--- src/rtl/bp_fpga_dma_arb_pkg.sv ---
// Shared types and helpers for the multi-channel DMA arbiter.
// The optional BP_FPGA_DMA_ARB_PERF_EN build adds per-channel performance counters to the top.
package bp_fpga_dma_arb_pkg;

    localparam int dma_caddr_width_gp = 28;

    typedef struct packed {
        logic                          write_not_read;
        logic [dma_caddr_width_gp-1:0] addr;
    } bp_fpga_dma_pkt_s;

    function automatic int beats_f(input int block_width, input int fill_width);
        return block_width / fill_width;
    endfunction

    function automatic int id_width_f(input int num_ch);
        return (num_ch > 1) ? $clog2(num_ch) : 1;
    endfunction

endpackage

--- src/rtl/bp_fpga_dma_beat_router.sv ---
// Per-direction tag FIFO of granted channel ids plus a beat counter.
// The head id steers data beats; the FIFO pops after the last beat of a packet.
module bp_fpga_dma_beat_router
    import bp_fpga_dma_arb_pkg::*;
#(
    parameter int els_p      = 4,
    parameter int beats_p    = 8,
    parameter int id_width_p = 1
) (
    input  logic                  clk_i,
    input  logic                  reset_i,
    input  logic                  push_v_i,
    input  logic [id_width_p-1:0] push_id_i,
    input  logic                  beat_v_i,
    output logic                  full_o,
    output logic                  empty_o,
    output logic [id_width_p-1:0] head_id_o
);

    localparam int ptr_w  = (els_p > 1) ? $clog2(els_p) : 1;
    localparam int cnt_w  = $clog2(els_p + 1);
    localparam int beat_w = (beats_p > 1) ? $clog2(beats_p) : 1;

    logic [id_width_p-1:0] mem [els_p];
    logic [ptr_w-1:0]      wptr, rptr;
    logic [cnt_w-1:0]      count;
    logic [beat_w-1:0]     beat_cnt;
    logic                  push, pop, last_beat;

    assign empty_o   = (count == '0);
    assign full_o    = (count == cnt_w'(els_p));
    assign head_id_o = mem[rptr];
    assign last_beat = (beat_cnt == beat_w'(beats_p - 1));
    assign push      = push_v_i & ~full_o;
    assign pop       = beat_v_i & last_beat & ~empty_o;

    always_ff @(posedge clk_i) begin
        if (push) mem[wptr] <= push_id_i;
    end

    always_ff @(posedge clk_i) begin
        if (reset_i) begin
            wptr     <= '0;
            rptr     <= '0;
            count    <= '0;
            beat_cnt <= '0;
        end else begin
            if (push) wptr <= (wptr == ptr_w'(els_p - 1)) ? '0 : wptr + 1'b1;
            if (pop)  rptr <= (rptr == ptr_w'(els_p - 1)) ? '0 : rptr + 1'b1;
            if (push & ~pop)      count <= count + 1'b1;
            else if (pop & ~push) count <= count - 1'b1;
            if (beat_v_i & ~empty_o) beat_cnt <= last_beat ? '0 : beat_cnt + 1'b1;
        end
    end

endmodule

--- src/rtl/bp_fpga_dma_arbiter.sv ---
// Round-robin packet arbiter and in-order beat router between N cache DMA ports and one DRAM port.
// Define BP_FPGA_DMA_ARB_PERF_EN to add saturating per-channel rd/wr packet and stall counters.
module bp_fpga_dma_arbiter
    import bp_fpga_dma_arb_pkg::*;
#(
    parameter int num_dma_p      = 2,
    parameter int caddr_width_p  = 28,
    parameter int fill_width_p   = 64,
    parameter int block_width_p  = 512,
    parameter int tag_fifo_els_p = 4
) (
    input  logic                                   clk_i,
    input  logic                                   reset_i,
    input  logic [num_dma_p*(1+caddr_width_p)-1:0] dma_pkt_i,
    input  logic [num_dma_p-1:0]                   dma_pkt_v_i,
    output logic [num_dma_p-1:0]                   dma_pkt_yumi_o,
    output logic [num_dma_p*fill_width_p-1:0]      dma_data_o,
    output logic [num_dma_p-1:0]                   dma_data_v_o,
    input  logic [num_dma_p-1:0]                   dma_data_ready_and_i,
    input  logic [num_dma_p*fill_width_p-1:0]      dma_data_i,
    input  logic [num_dma_p-1:0]                   dma_data_v_i,
    output logic [num_dma_p-1:0]                   dma_data_yumi_o,
    output logic [caddr_width_p:0]                 mem_pkt_o,
    output logic                                   mem_pkt_v_o,
    input  logic                                   mem_pkt_yumi_i,
    input  logic [fill_width_p-1:0]                mem_data_i,
    input  logic                                   mem_data_v_i,
    output logic                                   mem_data_ready_and_o,
    output logic [fill_width_p-1:0]                mem_data_o,
    output logic                                   mem_data_v_o,
    input  logic                                   mem_data_yumi_i,
    output logic                                   error_o
`ifdef BP_FPGA_DMA_ARB_PERF_EN
    ,
    output logic [num_dma_p*32-1:0]                perf_rd_pkts_o,
    output logic [num_dma_p*32-1:0]                perf_wr_pkts_o,
    output logic [num_dma_p*32-1:0]                perf_stall_o
`endif
);

    localparam int pw_lp    = 1 + caddr_width_p;
    localparam int id_w_lp  = id_width_f(num_dma_p);
    localparam int beats_lp = beats_f(block_width_p, fill_width_p);

    logic [id_w_lp-1:0]   rr_ptr, grant_id, rd_head, wr_head;
    logic [num_dma_p-1:0] pkt_wr, eligible;
    logic                 grant_found, pkt_yumi, rd_full, rd_empty, wr_full, wr_empty;
    logic                 rd_live, wr_live, rd_hs, wr_hs, error_r;
    int                   idx;

    for (genvar i = 0; i < num_dma_p; i++) begin : g_elig
        assign pkt_wr[i]   = dma_pkt_i[i*pw_lp + pw_lp - 1];
        assign eligible[i] = dma_pkt_v_i[i] & (pkt_wr[i] ? ~wr_full : ~rd_full);
    end

    // First eligible channel scanning upward from rr_ptr, wrapping at num_dma_p.
    always_comb begin
        grant_found = 1'b0;
        grant_id    = '0;
        idx         = 0;
        for (int k = 0; k < num_dma_p; k++) begin
            idx = int'(rr_ptr) + k;
            if (idx >= num_dma_p) idx = idx - num_dma_p;
            if (!grant_found && eligible[idx]) begin
                grant_found = 1'b1;
                grant_id    = id_w_lp'(idx);
            end
        end
    end

    // Handshakes: valid/ready transfers when both are high in a cycle; yumi is a
    // consumer acknowledge that may only be raised while the matching valid is high.
    assign mem_pkt_o   = dma_pkt_i[int'(grant_id)*pw_lp +: pw_lp];
    assign mem_pkt_v_o = grant_found & ~reset_i;
    assign pkt_yumi    = mem_pkt_yumi_i & mem_pkt_v_o;

    always_ff @(posedge clk_i) begin
        if (reset_i)       rr_ptr <= '0;
        else if (pkt_yumi) rr_ptr <= (grant_id == id_w_lp'(num_dma_p - 1)) ? '0 : grant_id + 1'b1;
    end

    bp_fpga_dma_beat_router #(.els_p(tag_fifo_els_p), .beats_p(beats_lp), .id_width_p(id_w_lp)) u_rd (
        .clk_i(clk_i), .reset_i(reset_i), .push_v_i(pkt_yumi & ~mem_pkt_o[caddr_width_p]),
        .push_id_i(grant_id), .beat_v_i(rd_hs), .full_o(rd_full), .empty_o(rd_empty),
        .head_id_o(rd_head)
    );

    bp_fpga_dma_beat_router #(.els_p(tag_fifo_els_p), .beats_p(beats_lp), .id_width_p(id_w_lp)) u_wr (
        .clk_i(clk_i), .reset_i(reset_i), .push_v_i(pkt_yumi & mem_pkt_o[caddr_width_p]),
        .push_id_i(grant_id), .beat_v_i(wr_hs), .full_o(wr_full), .empty_o(wr_empty),
        .head_id_o(wr_head)
    );

    assign rd_live              = ~rd_empty & ~reset_i;
    assign wr_live              = ~wr_empty & ~reset_i;
    assign dma_data_o           = {num_dma_p{mem_data_i}};
    assign mem_data_ready_and_o = rd_live & dma_data_ready_and_i[rd_head];
    assign rd_hs                = mem_data_v_i & mem_data_ready_and_o;
    assign mem_data_o           = dma_data_i[int'(wr_head)*fill_width_p +: fill_width_p];
    assign mem_data_v_o         = wr_live & dma_data_v_i[wr_head];
    assign wr_hs                = mem_data_yumi_i & mem_data_v_o;

    always_comb begin
        dma_pkt_yumi_o  = '0;
        dma_data_v_o    = '0;
        dma_data_yumi_o = '0;
        if (pkt_yumi)                dma_pkt_yumi_o[grant_id] = 1'b1;
        if (mem_data_v_i & rd_live)  dma_data_v_o[rd_head]    = 1'b1;
        if (wr_hs)                   dma_data_yumi_o[wr_head] = 1'b1;
    end

    always_ff @(posedge clk_i) begin
        if (reset_i) error_r <= 1'b0;
        else         error_r <= error_r | (mem_data_v_i & rd_empty) | (mem_data_yumi_i & ~mem_data_v_o);
    end
    assign error_o = error_r;

`ifdef BP_FPGA_DMA_ARB_PERF_EN
    for (genvar i = 0; i < num_dma_p; i++) begin : g_perf
        logic [31:0] rd_c, wr_c, st_c;
        always_ff @(posedge clk_i) begin
            if (reset_i) begin
                rd_c <= '0;
                wr_c <= '0;
                st_c <= '0;
            end else begin
                if (dma_pkt_yumi_o[i] & ~pkt_wr[i] & ~&rd_c) rd_c <= rd_c + 1'b1;
                if (dma_pkt_yumi_o[i] &  pkt_wr[i] & ~&wr_c) wr_c <= wr_c + 1'b1;
                if (dma_pkt_v_i[i] & ~dma_pkt_yumi_o[i] & ~&st_c) st_c <= st_c + 1'b1;
            end
        end
        assign perf_rd_pkts_o[i*32 +: 32] = rd_c;
        assign perf_wr_pkts_o[i*32 +: 32] = wr_c;
        assign perf_stall_o[i*32 +: 32]   = st_c;
    end
`endif

endmodule

--- config.mk ---
export PLATFORM = ihp-sg13g2
export DESIGN_NAME = bp_fpga_dma_arbiter
export DESIGN_NICKNAME = d
export VERILOG_FILES = /design/src/rtl/bp_fpga_dma_arb_pkg.sv /design/src/rtl/bp_fpga_dma_beat_router.sv /design/src/rtl/bp_fpga_dma_arbiter.sv
export SDC_FILE = /design/constraint.sdc
export NUM_CORES = 1
export LEC_CHECK = 0
export ABC_CLOCK_PERIOD_IN_PS = 3900
export BUFFER_PORTS_ARGS = -buffer_cell sg13g2_buf_2
export CORE_AREA = 18 18 149 152
export CTS_BUF_LIST = sg13g2_buf_4 sg13g2_buf_8
export CTS_CLUSTER_DIAMETER = 50
export DETAILED_ROUTE_END_ITERATION = 16
export DIE_AREA = 0 0 167 170
export HOLD_SLACK_MARGIN = 0.02
export PLACE_DENSITY = 0.81
export SYNTH_ARGS = -nofsm -noshare
export SYNTH_HDL_FRONTEND = slang
export SYNTH_SLANG_ARGS = --single-unit
--- constraint.sdc ---
create_clock -name clk_i -period 3.9 [get_ports clk_i]
set_clock_uncertainty 0.2 [all_clocks]
set_input_delay 0.39 -clock clk_i [delete_from_list [all_inputs] [get_ports clk_i]]
set_output_delay 0.39 -clock clk_i [all_outputs]
set_load 0.01 [all_outputs]
--- ihp-sg13g2_excerpts/config.mk ---
# From ihp-sg13g2/config.mk (excerpt)
# The design's config.mk overrides what is set with ?=.
export DONT_USE_CELLS += \
sg13g2_lgcp_1 \
sg13g2_sighold \
sg13g2_slgcp_1 \
sg13g2_dfrbp_2
export MIN_ROUTING_LAYER    ?= Metal2
export MAX_ROUTING_LAYER    ?= Metal5
--- ihp-sg13g2_excerpts/tech.lef ---
# From ihp-sg13g2/lef/sg13g2_tech.lef (excerpt)
LAYER Metal2
  TYPE ROUTING ;
  DIRECTION VERTICAL ;
  PITCH 0.48 ;
  WIDTH 0.20 ;
END Metal2
LAYER Metal3
  TYPE ROUTING ;
  DIRECTION HORIZONTAL ;
  PITCH 0.42 ;
  WIDTH 0.20 ;
END Metal3
LAYER Metal4
  TYPE ROUTING ;
  DIRECTION VERTICAL ;
  PITCH 0.48 ;
  WIDTH 0.20 ;
END Metal4
LAYER Metal5
  TYPE ROUTING ;
  DIRECTION HORIZONTAL ;
  PITCH 0.42 ;
  WIDTH 0.20 ;
END Metal5
# From ihp-sg13g2/lef/sg13g2_stdcell.lef (excerpt)
SITE CoreSite
  CLASS CORE ;
  SIZE 0.48 BY 3.78 ;
END CoreSite
--- ihp-sg13g2_excerpts/setRC.tcl ---
# From ihp-sg13g2/setRC.tcl (excerpt)
# kohm/um and pF/um, for estimates until the routed wires are extracted.
set_layer_rc -layer Metal2 -resistance 2.53519E-03 -capacitance 1.69121E-04
set_layer_rc -layer Metal3 -resistance 1.54329E-03 -capacitance 1.82832E-04
set_layer_rc -layer Metal4 -resistance 6.31424E-04 -capacitance 1.66454E-04
set_layer_rc -layer Metal5 -resistance 6.84051E-04 -capacitance 8.57431E-05
set_wire_rc -signal -resistance 2.07259E-03 -capacitance 1.73072E-04
set_wire_rc -clock -resistance 2.48603E-03 -capacitance 1.44812E-04
--- ihp-sg13g2_excerpts/cells.lib ---
/* Excerpt of the cell library that the flow read, with its values unchanged. It holds, for a
   selection of cell families, the type with the most instances after synthesis of the first run.
   Some cells of the worst setup path after layout of the first run are included. Some of that
   path's arcs have their delay table, with only the index points near the path's slews and loads.
   Of an arc's conditions, only those that set its delay on the path are kept. The other tables are
   samples, cut to their first index points. Everything else is left out. */
/* ihp-sg13g2/lib/sg13g2_stdcell_typ_1p20V_25C.lib */
library (sg13g2_stdcell_typ_1p20V_25C) {
  delay_model : table_lookup;
  capacitive_load_unit (1,pf);
  leakage_power_unit : "1pW";
  time_unit : "1ns";
  voltage_unit : "1V";
  nom_temperature : 25;
  nom_voltage : 1.2;
  operating_conditions (sg13g2_stdcell_typ_1p20V_25C) {
    process : 1;
    temperature : 25;
    voltage : 1.2;
  }
  power_lut_template (POWER_7x7ds1) {
    variable_1 : input_transition_time;
    variable_2 : total_output_net_capacitance;
  }
  lu_table_template (TIMING_DELAY_7x7ds1) {
    variable_1 : input_net_transition;
    variable_2 : total_output_net_capacitance;
  }
  cell (sg13g2_a221oi_1) {
    area : 14.5152;
    pin (Y) {
      direction : "output";
      function : "!((A1*A2)+(B1*B2)+C1)";
      max_capacitance : 0.3;
      timing () {
        related_pin : "B2";
        timing_sense : negative_unate;
        timing_type : combinational;
        when : "(A1 * !A2 * B1 * !C1)";
        cell_rise (TIMING_DELAY_7x7ds1) {
          index_1 ("0.0186, 0.0966");
          index_2 ("0.001, 0.0234");
          values ( \
            "0.107336, 0.3069", \
            "0.136267, 0.33759" \
          );
        }
      }
    }
    pin (A1) {
      direction : "input";
      capacitance : 0.00296655;
    }
    pin (A2) {
      direction : "input";
      capacitance : 0.00300247;
    }
    pin (B1) {
      direction : "input";
      capacitance : 0.00292453;
    }
    pin (B2) {
      direction : "input";
      capacitance : 0.00302059;
    }
    pin (C1) {
      direction : "input";
      capacitance : 0.0028559;
    }
  }
  cell (sg13g2_buf_1) {
    area : 7.2576;
    cell_leakage_power : 110.317;
    pin (X) {
      direction : "output";
      function : "A";
      max_capacitance : 0.3;
      timing () {
        related_pin : "A";
        timing_sense : positive_unate;
        timing_type : combinational;
        cell_rise (TIMING_DELAY_7x7ds1) {
          index_1 ("0.0966, 0.174, 0.3294");
          index_2 ("0.0234, 0.039, 0.0648, 0.108");
          values ( \
            "0.149228, 0.192875, 0.26469, 0.385024", \
            "0.170779, 0.214343, 0.286279, 0.406452", \
            "0.202704, 0.246186, 0.317797, 0.437829" \
          );
        }
      }
    }
    pin (A) {
      direction : "input";
      capacitance : 0.00226339;
    }
  }
  cell (sg13g2_buf_2) {
    area : 9.072;
    pin (X) {
      direction : "output";
      function : "A";
      max_capacitance : 0.6;
      timing () {
        related_pin : "A";
        timing_sense : positive_unate;
        timing_type : combinational;
        cell_fall (TIMING_DELAY_7x7ds1) {
          index_1 ("0.0186, 0.0966");
          index_2 ("0.001, 0.0468");
          values ( \
            "0.0610477, 0.122568", \
            "0.0973287, 0.160149" \
          );
        }
      }
    }
    pin (A) {
      direction : "input";
      capacitance : 0.00261926;
    }
  }
  cell (sg13g2_dfrbpq_1) {
    area : 48.9888;
    cell_leakage_power : 510.516;
    pin (Q) {
      direction : "output";
      function : "IQ";
      max_capacitance : 0.3;
      timing () {
        related_pin : "CLK";
        timing_sense : non_unate;
        timing_type : rising_edge;
        cell_rise (TIMING_DELAY_7x7ds1) {
          index_1 ("0.0186, 0.0966");
          index_2 ("0.0234, 0.039, 0.0648");
          values ( \
            "0.221556, 0.264872, 0.336742", \
            "0.259702, 0.303134, 0.374646" \
          );
        }
      }
    }
    pin (CLK) {
      direction : "input";
      capacitance : 0.00276968;
    }
    pin (D) {
      direction : "input";
      capacitance : 0.00141962;
    }
    pin (RESET_B) {
      direction : "input";
      capacitance : 0.00508666;
    }
    ff (IQ,IQN) {
      clear : "RESET_B'";
      clocked_on : "CLK";
      next_state : "D";
    }
  }
  cell (sg13g2_mux2_1) {
    area : 18.144;
    cell_leakage_power : 246.339;
    pin (X) {
      direction : "output";
      function : "(!S*A0)+(S*A1)";
      max_capacitance : 0.3;
      timing () {
        related_pin : "S";
        timing_sense : negative_unate;
        timing_type : combinational;
        when : "(A0 * !A1)";
        cell_fall (TIMING_DELAY_7x7ds1) {
          index_1 ("0.174, 0.3294, 0.6408");
          index_2 ("0.001, 0.0234");
          values ( \
            "0.193266, 0.259153", \
            "0.223782, 0.289763", \
            "0.268417, 0.334422" \
          );
        }
      }
      internal_power () {
        related_pin : "S";
        rise_power (POWER_7x7ds1) {
          index_1 ("0.0186, 0.0966");
          index_2 ("0.001, 0.0234");
          values ( \
            "0.00907677, 0.00945737", \
            "0.00898543, 0.00934673" \
          );
        }
      }
    }
    pin (A0) {
      direction : "input";
      capacitance : 0.00278055;
    }
    pin (A1) {
      direction : "input";
      capacitance : 0.00288461;
    }
    pin (S) {
      direction : "input";
      capacitance : 0.00505031;
    }
  }
  cell (sg13g2_nor2_1) {
    area : 7.2576;
    cell_leakage_power : 82.9235;
    pin (Y) {
      direction : "output";
      function : "!(A+B)";
      max_capacitance : 0.3;
    }
    pin (A) {
      direction : "input";
      capacitance : 0.00304068;
    }
    pin (B) {
      direction : "input";
      capacitance : 0.00291906;
    }
  }
  cell (sg13g2_nor2b_2) {
    area : 12.7008;
    pin (Y) {
      direction : "output";
      function : "!(A+!B_N)";
      max_capacitance : 0.6;
      timing () {
        related_pin : "B_N";
        timing_sense : positive_unate;
        timing_type : combinational;
        cell_rise (TIMING_DELAY_7x7ds1) {
          index_1 ("0.0966, 0.174, 0.3294");
          index_2 ("0.001, 0.0468, 0.078");
          values ( \
            "0.116584, 0.252127, 0.34221", \
            "0.14183, 0.278166, 0.368214", \
            "0.178896, 0.316831, 0.406917" \
          );
        }
      }
    }
    pin (A) {
      direction : "input";
      capacitance : 0.00567165;
    }
    pin (B_N) {
      direction : "input";
      capacitance : 0.00268047;
    }
  }
}
Word level (Yosys, flattened, before mapping)
Memory sizes are Yosys's and may differ from the RTL's. A register that Yosys moved wholly into a read port is not among the register bits.
Cells that the tools add are included.

word-level totals
  register bits = 22
  memory bits (writable) = 8
  bits of input ports = 261
  output and inout bits = 231
  word-level logic and storage cells = 142
  memories kept = 2

memories
  name      depth  bits a word  read ports  clocked after Yosys merged registers in  wr ports  line                           RTL
  u_rd.mem  4      1            1           1                                        1         bp_fpga_dma_beat_router.sv:24  logic [id_width_p-1:0] mem [els_p];
  u_wr.mem  4      1            1           1                                        1         bp_fpga_dma_beat_router.sv:24

cells by class
  add/sub/neg operators = 14
  $mul = 1
  $lt $le $gt $ge = 10
  equal/unequal tests = 8
  shift-type cells = 2
  mux-type cells = 46
  bitwise operators = 40
  reduce and logical (&&, ||, !) cells = 9

operator list
  cell                                                          number
  variable part select 128 x 8 -> 64 bit                        1
  less-than comparator 32 x 3 -> 1 bit (second input constant)  2
  2-to-1 mux 32 bit                                             2
  variable part select 58 x 7 -> 29 bit                         1
  AND 1 bit                                                     27
  2-to-1 mux 1 bit                                              24
  2-to-1 mux 2 bit                                              11
  2-to-1 mux 3 bit                                              6
  adder 3 x 1 -> 3 bit (second input constant)                  4
  equality test 3 bit (second input constant)                   4
  NOT 1 bit                                                     11
  adder 2 x 1 -> 2 bit (second input constant)                  4
  equality test 2 bit (second input constant)                   4
  zero test 3 bit                                               2
  less-than comparator 1 x 2 -> 1 bit (second input constant)   3
  multiplier 1 x 5 -> 6 bit (second input constant)             1
  subtractor 3 x 1 -> 3 bit (second input constant)             2
  logical AND 1 bit                                             4
  nonzero test 2 bit                                            2
  demux 1 bit (select 1 bit)                                    3
  greater-or-equal comparator 1 bit (second input constant)     3
  subtractor 1 x 2 -> 3 bit (second input constant)             1
  subtractor 2 x 2 -> 3 bit (second input constant)             1
  adder 1 x 1 -> 2 bit (second input constant)                  1
  other kinds (5)                                               6

Logic depth before layout (Yosys ltp)
Gate-level depths: netlist of the first run.

  depth after elaboration = 20
  gate-level depth with buffers = 10
  mapped depth without buffers = 7

Hierarchy
Synthesis of the first run repeated with hierarchy kept, for this count alone.

unflattened totals
  cells, all modules = 441
  area total of the unflattened synthesis = 6343.1 um^2

modules (own cells, without submodules)
  module                   times used  cells an instance  area an instance (um^2)  sequential area each (um^2)
  bp_fpga_dma_arbiter      1           283                3389.3                   98.0
  bp_fpga_dma_beat_router  2           79                 1476.9                   783.8

Least setup slack after synthesis of the first run
Ideal clock, no wire load.

  path kind = input port to output port
  start = input port dma_pkt_i[57]
  end = output port mem_pkt_o[10]
  data arrival time = 1.336 ns
  data required time = 3.310 ns
  slack = 1.974 ns
  stages = 6
  buffers on the path = 2
  path through = and2_1 a221oi_1 nor2b_2 buf_8 buf_1 mux2_1

between the ends
  cells in the longest elaborated chain, start to end = 11
  elaborated cells between the ends (all ways) = 15
  those cells by class = mul: 1; shift: 1; mux: 10; bitwise: 1; reduce/logical: 2

RTL lines
  what                                                 line                       RTL
  start, declared                                      bp_fpga_dma_arbiter.sv:14  input logic [num_dma_p*(1+caddr_width_p)-1:0] dma_pkt_i,
  2-to-1 mux 1 bit                                     bp_fpga_dma_arbiter.sv:53  assign eligible[i] = dma_pkt_v_i[i] & (pkt_wr[i] ? ~wr_full : ~rd_full);
  AND 1 bit                                            bp_fpga_dma_arbiter.sv:53
  2-to-1 mux 1 bit (not written as such) (3 in a row)  bp_fpga_dma_arbiter.sv:64  if (!grant_found && eligible[idx]) begin
  2-to-1 mux 1 bit                                     bp_fpga_dma_arbiter.sv:64
  zero test 1 bit                                      bp_fpga_dma_arbiter.sv:64
  logical AND 1 bit                                    bp_fpga_dma_arbiter.sv:64
  2-to-1 mux 1 bit                                     bp_fpga_dma_arbiter.sv:64
  multiplier 1 x 5 -> 6 bit                            bp_fpga_dma_arbiter.sv:73  assign mem_pkt_o = dma_pkt_i[int'(grant_id)*pw_lp +: pw_lp];
  variable part select 58 x 7 -> 29 bit (*)            bp_fpga_dma_arbiter.sv:73
  end, declared                                        bp_fpga_dma_arbiter.sv:23  output logic [caddr_width_p:0] mem_pkt_o,

Every way passes the cells marked *; elsewhere a longest branch is shown, timed or not. The select of a mux whose other input is x is not followed.

Worst setup path in the final report of the first run
  start = register u_rd.count[1]
  end = output port mem_pkt_o[22]

between the ends
  cells in the longest elaborated chain, start to end = 13
  elaborated cells between the ends (all ways) = 19
  those cells by class = mul: 1; eq/ne: 1; shift: 1; mux: 11; bitwise: 3; reduce/logical: 2

RTL lines
  what                                                 line                           RTL
  start, declared                                      bp_fpga_dma_beat_router.sv:26  logic [cnt_w-1:0] count;
  start signal, assigned                               bp_fpga_dma_beat_router.sv:50  if (push & ~pop) count <= count + 1'b1;
  start signal, assigned                               bp_fpga_dma_beat_router.sv:51  else if (pop & ~push) count <= count - 1'b1;
  equality test 3 bit (*)                              bp_fpga_dma_beat_router.sv:31  assign full_o = (count == cnt_w'(els_p));
  NOT 1 bit (*)                                        bp_fpga_dma_arbiter.sv:53
  2-to-1 mux 1 bit                                     bp_fpga_dma_arbiter.sv:53
  AND 1 bit                                            bp_fpga_dma_arbiter.sv:53
  2-to-1 mux 1 bit (not written as such) (3 in a row)  bp_fpga_dma_arbiter.sv:64
  2-to-1 mux 1 bit                                     bp_fpga_dma_arbiter.sv:64
  zero test 1 bit                                      bp_fpga_dma_arbiter.sv:64
  logical AND 1 bit                                    bp_fpga_dma_arbiter.sv:64
  2-to-1 mux 1 bit (*)                                 bp_fpga_dma_arbiter.sv:64
  multiplier 1 x 5 -> 6 bit (*)                        bp_fpga_dma_arbiter.sv:73
  variable part select 58 x 7 -> 29 bit (*)            bp_fpga_dma_arbiter.sv:73

Marks and branches as above.

Cells and area after synthesis of the first run, for the excerpt's cell types
instances and area
  library cell                   number  area of all instances (um^2)
  buf_1                          146     1059.6
  mux2_1                         102     1850.7
  dfrbpq_1                       34      1665.6
  nor2_1                         31      225.0
  a221oi_1                       4       58.1
  nor2b_2                        2       25.4
  types not in the excerpt (21)  106     1141.1
  total                          425     6025.5

Worst setup path after layout of the first run, arc by arc
Extracted parasitics: loads include the wires, and delays are computed at the effective capacitance, not at the whole load.

start of the path
  path kind = flip-flop to output port
  launch clock arrival = 0.2214 ns

arc by arc
  library cell  arc       edge in and out  input wire delay (ns)  input slew (ns)  load (pF)  arc delay (ns)
  dfrbpq_1      CLK to Q  rise to rise     0.0000                 0.0395           0.0282     0.2448
  nor2_2        A to Y    rise to fall     0.0006                 0.1201           0.0247     0.1022
  a221oi_1      B2 to Y   fall to rise     0.0004                 0.0673           0.0139     0.2410
  nor2b_2       B_N to Y  rise to rise     0.0002                 0.2327           0.0406     0.2739
  buf_1         A to X    rise to rise     0.0007                 0.1992           0.0344     0.2063
  buf_1         A to X    rise to rise     0.0008                 0.1466           0.0501     0.2375
  mux2_1        S to X    rise to fall     0.0002                 0.2087           0.0076     0.2194
  buf_2         A to X    fall to fall     0.0001                 0.0465           0.0125     0.0895

at the end point
  data arrival time = 1.8392 ns
  data required time = 3.3100 ns
  slack = 1.4708 ns

==> results of run 1 <==
-- layer usage --
metal | global-route usage, % | wire (um) | part of all wire, %
Metal2 | 25.4 | 12100 | 47
Metal3 | 19.4 | 12100 | 47
Metal4 | 1.21 | 988 | 3.9
Metal5 | 0.494 | 306 | 1.2
-- cell usage after synthesis --
cell / number
nand2b_1: 4
mux4_1: 2
nor3_1: 9
nand2_2: 1
nand3b_1: 4
dfrbpq_1: 34
a221oi_1: 4
nand2_1: 9
a22oi_1: 3
and2_1: 13
xor2_1: 7
a21oi_1: 6
nand4_1: 3
inv_1: 11
buf_1: 146
nor2_1: 31
buf_8: 3
o21ai_1: 6
or2_1: 1
nor2b_1: 3
nor2_2: 2
mux2_1: 102
xnor2_1: 11
nand3_1: 5
and3_1: 2
nor2b_2: 2
tiehi: 1
-- through the flow --
step	power, mW	instances	area, sq um	hold slack [ns]	setup WS [ns]
after floorplan	0.795	458	6270	0.0623	1.97
after global routing	1.21	642	8150	0.126	1.32
after detailed placement	0.988	627	7990	0.0785	1.49
after CTS	1.16	642	8150	0.102	1.46
final	1.16	642	8150	0.102	1.47
after global placement	0.986	627	7990	0.0782	1.56
-- worst max-delay path: cells and delay by family (launching register included) --
| family | cells | cell delay, ns |
|---|---|---|
| compound gates | 1 | 0.24 |
| buf+inv | 3 | 0.54 |
| flops | 1 | 0.24 |
| mux | 1 | 0.22 |
| simple gates | 2 | 0.37 |
-- cells by family after synthesis --
logic type | count (synthesis) | share of synthesized area [%]
xor+xnor | 18 | 4.34
other cells | 1 | 0.120
mux | 104 | 32.0
buf+inv | 160 | 19.8
compound gates | 19 | 3.31
flops | 34 | 27.6
simple gates | 89 | 12.9
-- layout make-up --
type | count | area [sq um] | share of cell area [%]
Sequential cell | 34 | 1670 | 20.4
Inverter | 11 | 59.9 | 0.735
Clock inverter | 6 | 32.7 | 0.401
Tie cell | 34 | 247 | 3.03
Multi-Input combinational cell | 230 | 3160 | 38.8
Clock buffer | 9 | 131 | 1.60
Timing Repair Buffer | 318 | 2850 | 35.0
-- power by group --
part | internal, mW | total (mW) | switching, mW
Clock | 0.0891 | 0.177 | 0.0878
Combinational | 0.261 | 0.483 | 0.222
Sequential | 0.490 | 0.497 | 0.00690
Total | 0.841 | 1.16 | 0.316
-- final timing paths --
kind | start | end | slack, ns | cells past startpoint
setup / recovery | u_rd.count[1]$_SDFFE_PP0P_ | mem_pkt_o[22] | 1.47 | 7
hold / removal | u_rd.mem[2]$_DFFE_PP_ | u_rd.mem[2]$_DFFE_PP_ | 0.10 | 2
hold reg to reg | u_rd.mem[2]$_DFFE_PP_ | u_rd.mem[2]$_DFFE_PP_ | 0.10 | 2
setup reg to reg | u_rd.count[1]$_SDFFE_PP0P_ | u_rd.mem[1]$_DFFE_PP_ | 1.80 | 7
==> impl_metrics.yaml, run 1 <==
outcome:
  outcome: "complete, no violations"
yosys:
  synth_top_area_cell: "mux2_1"
  yosys_register_bits: 34
  syn_inst: 425
  avgSynthCellArea_sq_um: 14.2
  ys_warn_count: 1
  yosys-top-cells-area: "mux2_1, dfrbpq_1, buf_1"
  seq_area_frac_synth_pct: 27.6
  synth.top_cell.area_share_pct: 30.7
  ys_types: 27
  syn_area_sq_um: 6030
worst_setup_path:
  slowest_stage: "nor2b_2"
  slowest_delay_ns: 0.27
  cp-end-kind: "primary output"
  timing.critical_path.arrival_ns: 1.84
  crit_top_cell: "buf_1"
  cp_max_fo: 8
  critical_path_class: "flop to primary output"
  cp-start-kind: "flop"
  worstPathRequired_ns: 3.31
  crit_chain: "nor2_2 -> a221oi_1 -> nor2b_2 -> buf_1 -> buf_1 -> mux2_1 -> buf_2"
finish:
  fillers: 1052
  area_growth_pct: 35.2
  drive_gt1_share_pct: 48.8
  final_cell_mix: "buf_2, mux2_1, dfrbpq_1, tiehi, nor2_1"
  utilization_pct: 47.2
  diodes: 0
  final_common_cell: "buf_2"
  fin_nets: 899
place:
  gp_congestion: 0.723
  portBuffers: 299
  dp.final_hpwl_um: 23300
cts:
  cts_root_buf: "buf_4"
  clock_tree.buffer_depth: 2
  clock_latency_ns: 0.22
  clkSinkCount: 34
  cts_setup_buffers: 0
  postCtsResizedCells: 0
  htreeDepth: 3
  cts-buffers-inserted: 9
  cts_tree: "built"
  path_clk_slew_ns: 0.04
  holdBufCountCts: 0
die:
  die_area_sq_um: 28400
  core_sq_um: 17300
  start_util_pct: 34.9
  dieHeight_um: 170
  die_w_um: 167
  core.rowCount: 35
  nWellTaps: 0
  ios: 492
global_route:
  gr-total-overflow: 0
  grt_max_degree: 9
  grt_pass1_vias: 3706
  grt_pass1_wl_um: 33600
  antenna_found_initial: 0
  track_usage_pct: 11.4
detailed_routing:
  first_iter_violations: 196
  avgRoutedWirePerCell_um: 39.6
  antenna_left: 0
  totalWireLength_um: 25400
  vias: 3552
  via_per_inst: 5.53
  drc: 0
  firstDrtPassIters: 4
timing:
  setup_viol: 0
  finalCritPeriodShare_pct: 62.3
  worst_slew_pin_slew_ns: 0.578
  drv_fanout: 0
  period_needed_ns: 2.43
  rsz0062_at_grt: "no"
  hold_violations: 0
  slew_viol_final: 0
  finalSetupTns_ns: 0
  max_freq_mhz: 412
  slew_headroom_pct: 77.0
worst_hold_path:
  hold_path.class: "flop to flop"
power_and_ir_drop:
  power_density_nw_per_um2: 142
  ir_drop_v: 0.00259
  power.leakage_nw: 621
run:
  max-cap-violations: 0
(Power assumes the default switching activity.)
==> inputs of run 2 (changes only) <==
- ABC_CLOCK_PERIOD_IN_PS: 3900 -> 2200
- CORE_AREA: 18 18 149 152 -> not set
- CORE_MARGIN: not set -> 18
- CORE_UTILIZATION: not set -> 32
- DIE_AREA: 0 0 167 170 -> not set
- PLACE_DENSITY: 0.81 -> 0.78
- clock period: 3.9 -> 2.2 ns (I/O delays scaled with it)
==> impl_metrics.yaml, run 2 (synthesis results as in run 1) <==
finish:
  final_common_cell: "buf_2"
  area_growth_pct: 36.3
  final_cell_mix: "buf_2, mux2_1, dfrbpq_1, tiehi, nor2_1"
  fin_nets: 904
  diodes: 0
  drive_gt1_share_pct: 49.3
global_route:
  grt_pass1_vias: 3664
  gr-total-overflow: 0
  grt_max_degree: 9
  track_usage_pct: 9.76
  antenna_found_initial: 0
  grt_pass1_wl_um: 31600
timing:
  rsz0062_at_grt: "no"
  slew_viol_final: 0
  max_freq_mhz: 491
  slew_headroom_pct: 87.6
  finalSetupTns_ns: 0
  finalCritPeriodShare_pct: 92.6
  period_needed_ns: 2.04
  setup_viol: 0
  drv_fanout: 0
  worst_slew_pin_slew_ns: 0.312
  hold_ws_ns: 0.0580
  hold_violations: 0
cts:
  cts-buffers-inserted: 9
  cts_root_buf: "buf_4"
  path_clk_slew_ns: 0.04
  clock_tree.buffer_depth: 2
  holdBufCountCts: 0
  htreeDepth: 3
  cts_tree: "built"
  clock_latency_ns: 0.22
  clkSinkCount: 34
worst_setup_path:
  worstPathRequired_ns: 1.78
  timing.critical_path.arrival_ns: 1.62
  cp-start-kind: "flop"
  cp-end-kind: "primary output"
  cp_max_fo: 8
  critical_path_class: "flop to primary output"
die:
  die_area_sq_um: 30000
  core.rowCount: 36
  nWellTaps: 0
  die_w_um: 173
  ios: 492
  start_util_pct: 32.4
  dieHeight_um: 173
  core_sq_um: 18600
place:
  portBuffers: 299
  gp_congestion: 0.685
  dp.final_hpwl_um: 21100
power_and_ir_drop:
  power.leakage_nw: 696
  ir_drop_v: 0.00205
  power_density_nw_per_um2: 248
detailed_routing:
  firstDrtPassIters: 4
  first_iter_violations: 206
  via_per_inst: 5.32
  drc: 0
  antenna_left: 0
  totalWireLength_um: 23200
  vias: 3440
  avgRoutedWirePerCell_um: 35.8
outcome:
  outcome: "complete, no violations"
worst_hold_path:
  hold_path.class: "input pin to flop"
run:
  max-cap-violations: 0
## run 2: repair_timing
item / 4_1_cts / 5_1_grt
resized for setup: 0 / 1
endpoints found under the setup margin: 0 / 11
setup buffers: 0 / 2
## run 2: layer usage
| metal | track usage (%) | part of all wire (%) | up-vias | routed length [um] |
|---|---|---|---|---|
| Metal1 | - | - | 1727 | - |
| Metal5 | 0 | 0 | - | 0 |
| Metal4 | 0.824 | 2.7 | 0 | 615 |
| Metal2 | 23.5 | 52 | 1627 | 12200 |
| Metal3 | 15.7 | 45 | 86 | 10400 |
## run 2: final timing paths
check	start	endpoint	slack, ns	depth (start not counted)
worst max-delay path	u_wr.count[0]$_SDFFE_PP0P_	mem_pkt_o[11]	0.16	7
worst min-delay path	mem_data_yumi_i	error_o$_SDFF_PP0_	0.06	3
worst max register to register	u_rd.count[2]$_SDFFE_PP0P_	u_rd.count[1]$_SDFFE_PP0P_	0.33	8
worst min register to register	u_rd.mem[2]$_DFFE_PP_	u_rd.mem[2]$_DFFE_PP_	0.09	2
## run 2: metrics by stage
stage | power [mW] | utilization (%) | std cells | instance area (sq um) | setup WS (ns)
after floorplan | 1.41 | - | 458 | 6270 | 0.477
after global placement | 1.74 | 43.1 | 630 | 8030 | 0.258
after detailed placement | 1.74 | 43.1 | 630 | 8030 | 0.222
after CTS | 2.06 | 44.0 | 645 | 8190 | 0.0219
after global routing | 2.14 | 44.1 | 647 | 8210 | 0.00831
final | 2.04 | 44.1 | 647 | 8210 | 0.162
## run 2: where the power goes
group / switching, mW / internal (mW) / total (mW)
clock network: 0.156 / 0.158 / 0.314
logic: 0.370 / 0.474 / 0.844
registers: 0.0117 / 0.869 / 0.881
## run 2: worst max-delay path, cell delays in order (launching register included)
cell and delay [ns]:
dfrbpq_1 0.25, nor2_2 0.09, a221oi_1 0.22, nor2b_2 0.20, buf_1 0.12, buf_1 0.21, mux2_1 0.21, buf_2 0.09
## run 2: layout make-up
cell class	instances	area [sq um]
Multi-Input combinational cell	230	3160
Clock inverter	6	32.7
Clock buffer	9	131
Tie cell	34	247
Timing Repair Buffer	323	2910
Sequential cell	34	1670
Inverter	11	59.9
Fill cell	1183	10400
==> inputs of run 3 (changes only) <==
- BUFFER_PORTS_ARGS: -buffer_cell sg13g2_buf_2 -> not set
- CORE_AREA: not set -> 18 18 152 155
- CORE_MARGIN: 18 -> not set
- CORE_UTILIZATION: 32 -> not set
- DIE_AREA: not set -> 0 0 170 173
- DONT_BUFFER_PORTS: not set -> 1
- PLACE_DENSITY: 0.78 -> 0.47
- RECOVER_POWER: not set -> 50
==> impl_metrics.yaml, run 3 (synthesis results as in run 1) <==
die:
  core_sq_um: 18200
  die_w_um: 170
  ios: 492
  die_area_sq_um: 29400
  nWellTaps: 0
  dieHeight_um: 173
  start_util_pct: 33.2
  core.rowCount: 36
global_route:
  track_usage_pct: 7.60
  metal3_usage_pct: 12.6
  grt.busiest_layer: "Metal2"
  grt_pass1_vias: 2503
  grt_max_degree: 26
  gr-total-overflow: 0
  antenna_found_initial: 0
  grt_pass1_wl_um: 23800
  metal4_usage_pct: 1.01
  use_metal2_pct: 17.4
finish:
  regArea_sq_um: 1670
  final_common_cell: "mux2_1"
  fin_nets: 611
  drive_gt1_share_pct: 4.80
  diodes: 0
  utilization_pct: 30.6
  area_growth_pct: -7.92
  multi_input_area_sq_um: 3160
  final_cell_mix: "mux2_1, dfrbpq_1, tiehi"
  stdcell_area_sq_um: 5550
  fillers: 1214
cts:
  clock_latency_ns: 0.23
  path_clk_slew_ns: 0.04
  htreeDepth: 3
  cts_setup_buffers: 0
  cts-buffers-inserted: 9
  clock_tree.buffer_depth: 2
  cts_root_buf: "buf_4"
  clkSinkCount: 34
  cts_tree: "built"
worst_setup_path:
  cp_max_fo: 8
  slowest_delay_ns: 0.25
  slowest_stage: "dfrbpq_1"
  crit_family: "buffers and inverters"
  cp-end-kind: "primary output"
  worstPathRequired_ns: 1.78
  crit_chain: "nor2_2 -> a221oi_1 -> nor2b_2 -> buf_1 -> buf_2 -> mux2_1"
  cp-startpoint: "u_wr.count[0]$_SDFFE_PP0P_"
  cp_num_buf_inv: 2
  critical_path_class: "flop to primary output"
  timing.critical_path.arrival_ns: 1.59
  cp-start-kind: "flop"
detailed_routing:
  totalWireLength_um: 18000
  drc: 0
  via_per_inst: 6.89
  first_iter_violations: 140
  vias: 2438
  antenna_left: 0
  firstDrtPassIters: 4
  avgRoutedWirePerCell_um: 50.9
timing:
  period_needed_ns: 2.01
  slew_viol_final: 0
  finalSetupTns_ns: 0
  setup_viol: 0
  finalCritPeriodShare_pct: 91.4
  drv_fanout: 0
  hold_ws_ns: 0.0354
  slew_headroom_pct: 87.0
  worst_slew_pin_slew_ns: 0.326
  max_freq_mhz: 497
  rsz0062_at_grt: "no"
  hold_violations: 0
run:
  max-cap-violations: 0
power_and_ir_drop:
  p_int_mw: 1.29
  power_density_nw_per_um2: 314
  ir_drop_v: 0.00219
  switchingPower_uw: 448
  p_sw_share_pct: 25.8
  p_seq_share_pct: 50.6
  pwr-share-clk_pct: 18.4
  power.leakage_nw: 808
  power_mw: 1.74
  combPwrFrac_pct: 31.0
place:
  dp.final_hpwl_um: 15700
  gp_congestion: 0.583
  dpl_cell_area_sq_um: 5290
  portBuffers: 0
worst_hold_path:
  hold_start: "mem_data_yumi_i"
  hold_path.class: "input pin to flop"
outcome:
  outcome: "complete, no violations"
[run 3: cell count changes in the layout (fill, tap and decap cells not counted)]
cell	previous run	this run
dlygate4sd3_1	0	3
buf_1	18	24
buf_8	1	0
buf_2	304	3
[run 3: per-stage QoR]
stage / worst slack, ns / std cells
final: 0.190 / 354
after global routing: 0.0250 / 354
after CTS: 0.0945 / 349
after global placement: 0.403 / 331
after floorplan: 0.477 / 458
after detailed placement: 0.356 / 331
[run 3: layout make-up]
type,count,area share (%)
multi-input combinational,230,57.0
tie,34,4.45
sequential,34,30.0
clock buffer,9,2.35
inverter,11,1.08
timing repair buffer,30,4.51
clock inverter,6,0.589
[run 3: tightest hold or removal path: stages]
cell and delay, ns:
and2_1 0.10, xnor2_1 0.09, nor2_1 0.03
[run 3: routing by layer]
metal / wire length [um] / part of all wire (%) / up-vias
Metal1: - / - / 1144
Metal2: 8920 / 49 / 1212
Metal3: 8510 / 47 / 78
Metal4: 593 / 3.3 / 4
Metal5: 9 / 0.050 / -
[run 3: power by group through the flow]
| stage | sequential (mW) | combinational, mW | clock [mW] |
|---|---|---|---|
| 6_report | 0.880 | 0.540 | 0.321 |
| 5_1_grt | 0.882 | 0.580 | 0.366 |
| 4_1_cts | 0.881 | 0.548 | 0.334 |
| 3_5_place_dp | 0.891 | 0.537 | 0 |
| 3_3_place_gp | 0.891 | 0.536 | 0 |
| 2_1_floorplan | 0.887 | 0.522 | 0 |
[run 3: final timing paths]
check / slack (ns) / cells past startpoint / end
setup / recovery: 0.19 / 6 / mem_pkt_o[7]
hold / removal: 0.04 / 3 / u_wr.beat_cnt[0]$_SDFFE_PP0P_
setup reg to reg: 0.32 / 8 / error_o$_SDFF_PP0_
hold reg to reg: 0.10 / 2 / u_rd.mem[2]$_DFFE_PP_
[run 3: what timing repair did]
item	CTS	global route
endpoints found under the hold margin	26	0
hold buffers	3	0
gates resized for setup	0	3
endpoints found under the setup margin	0	23
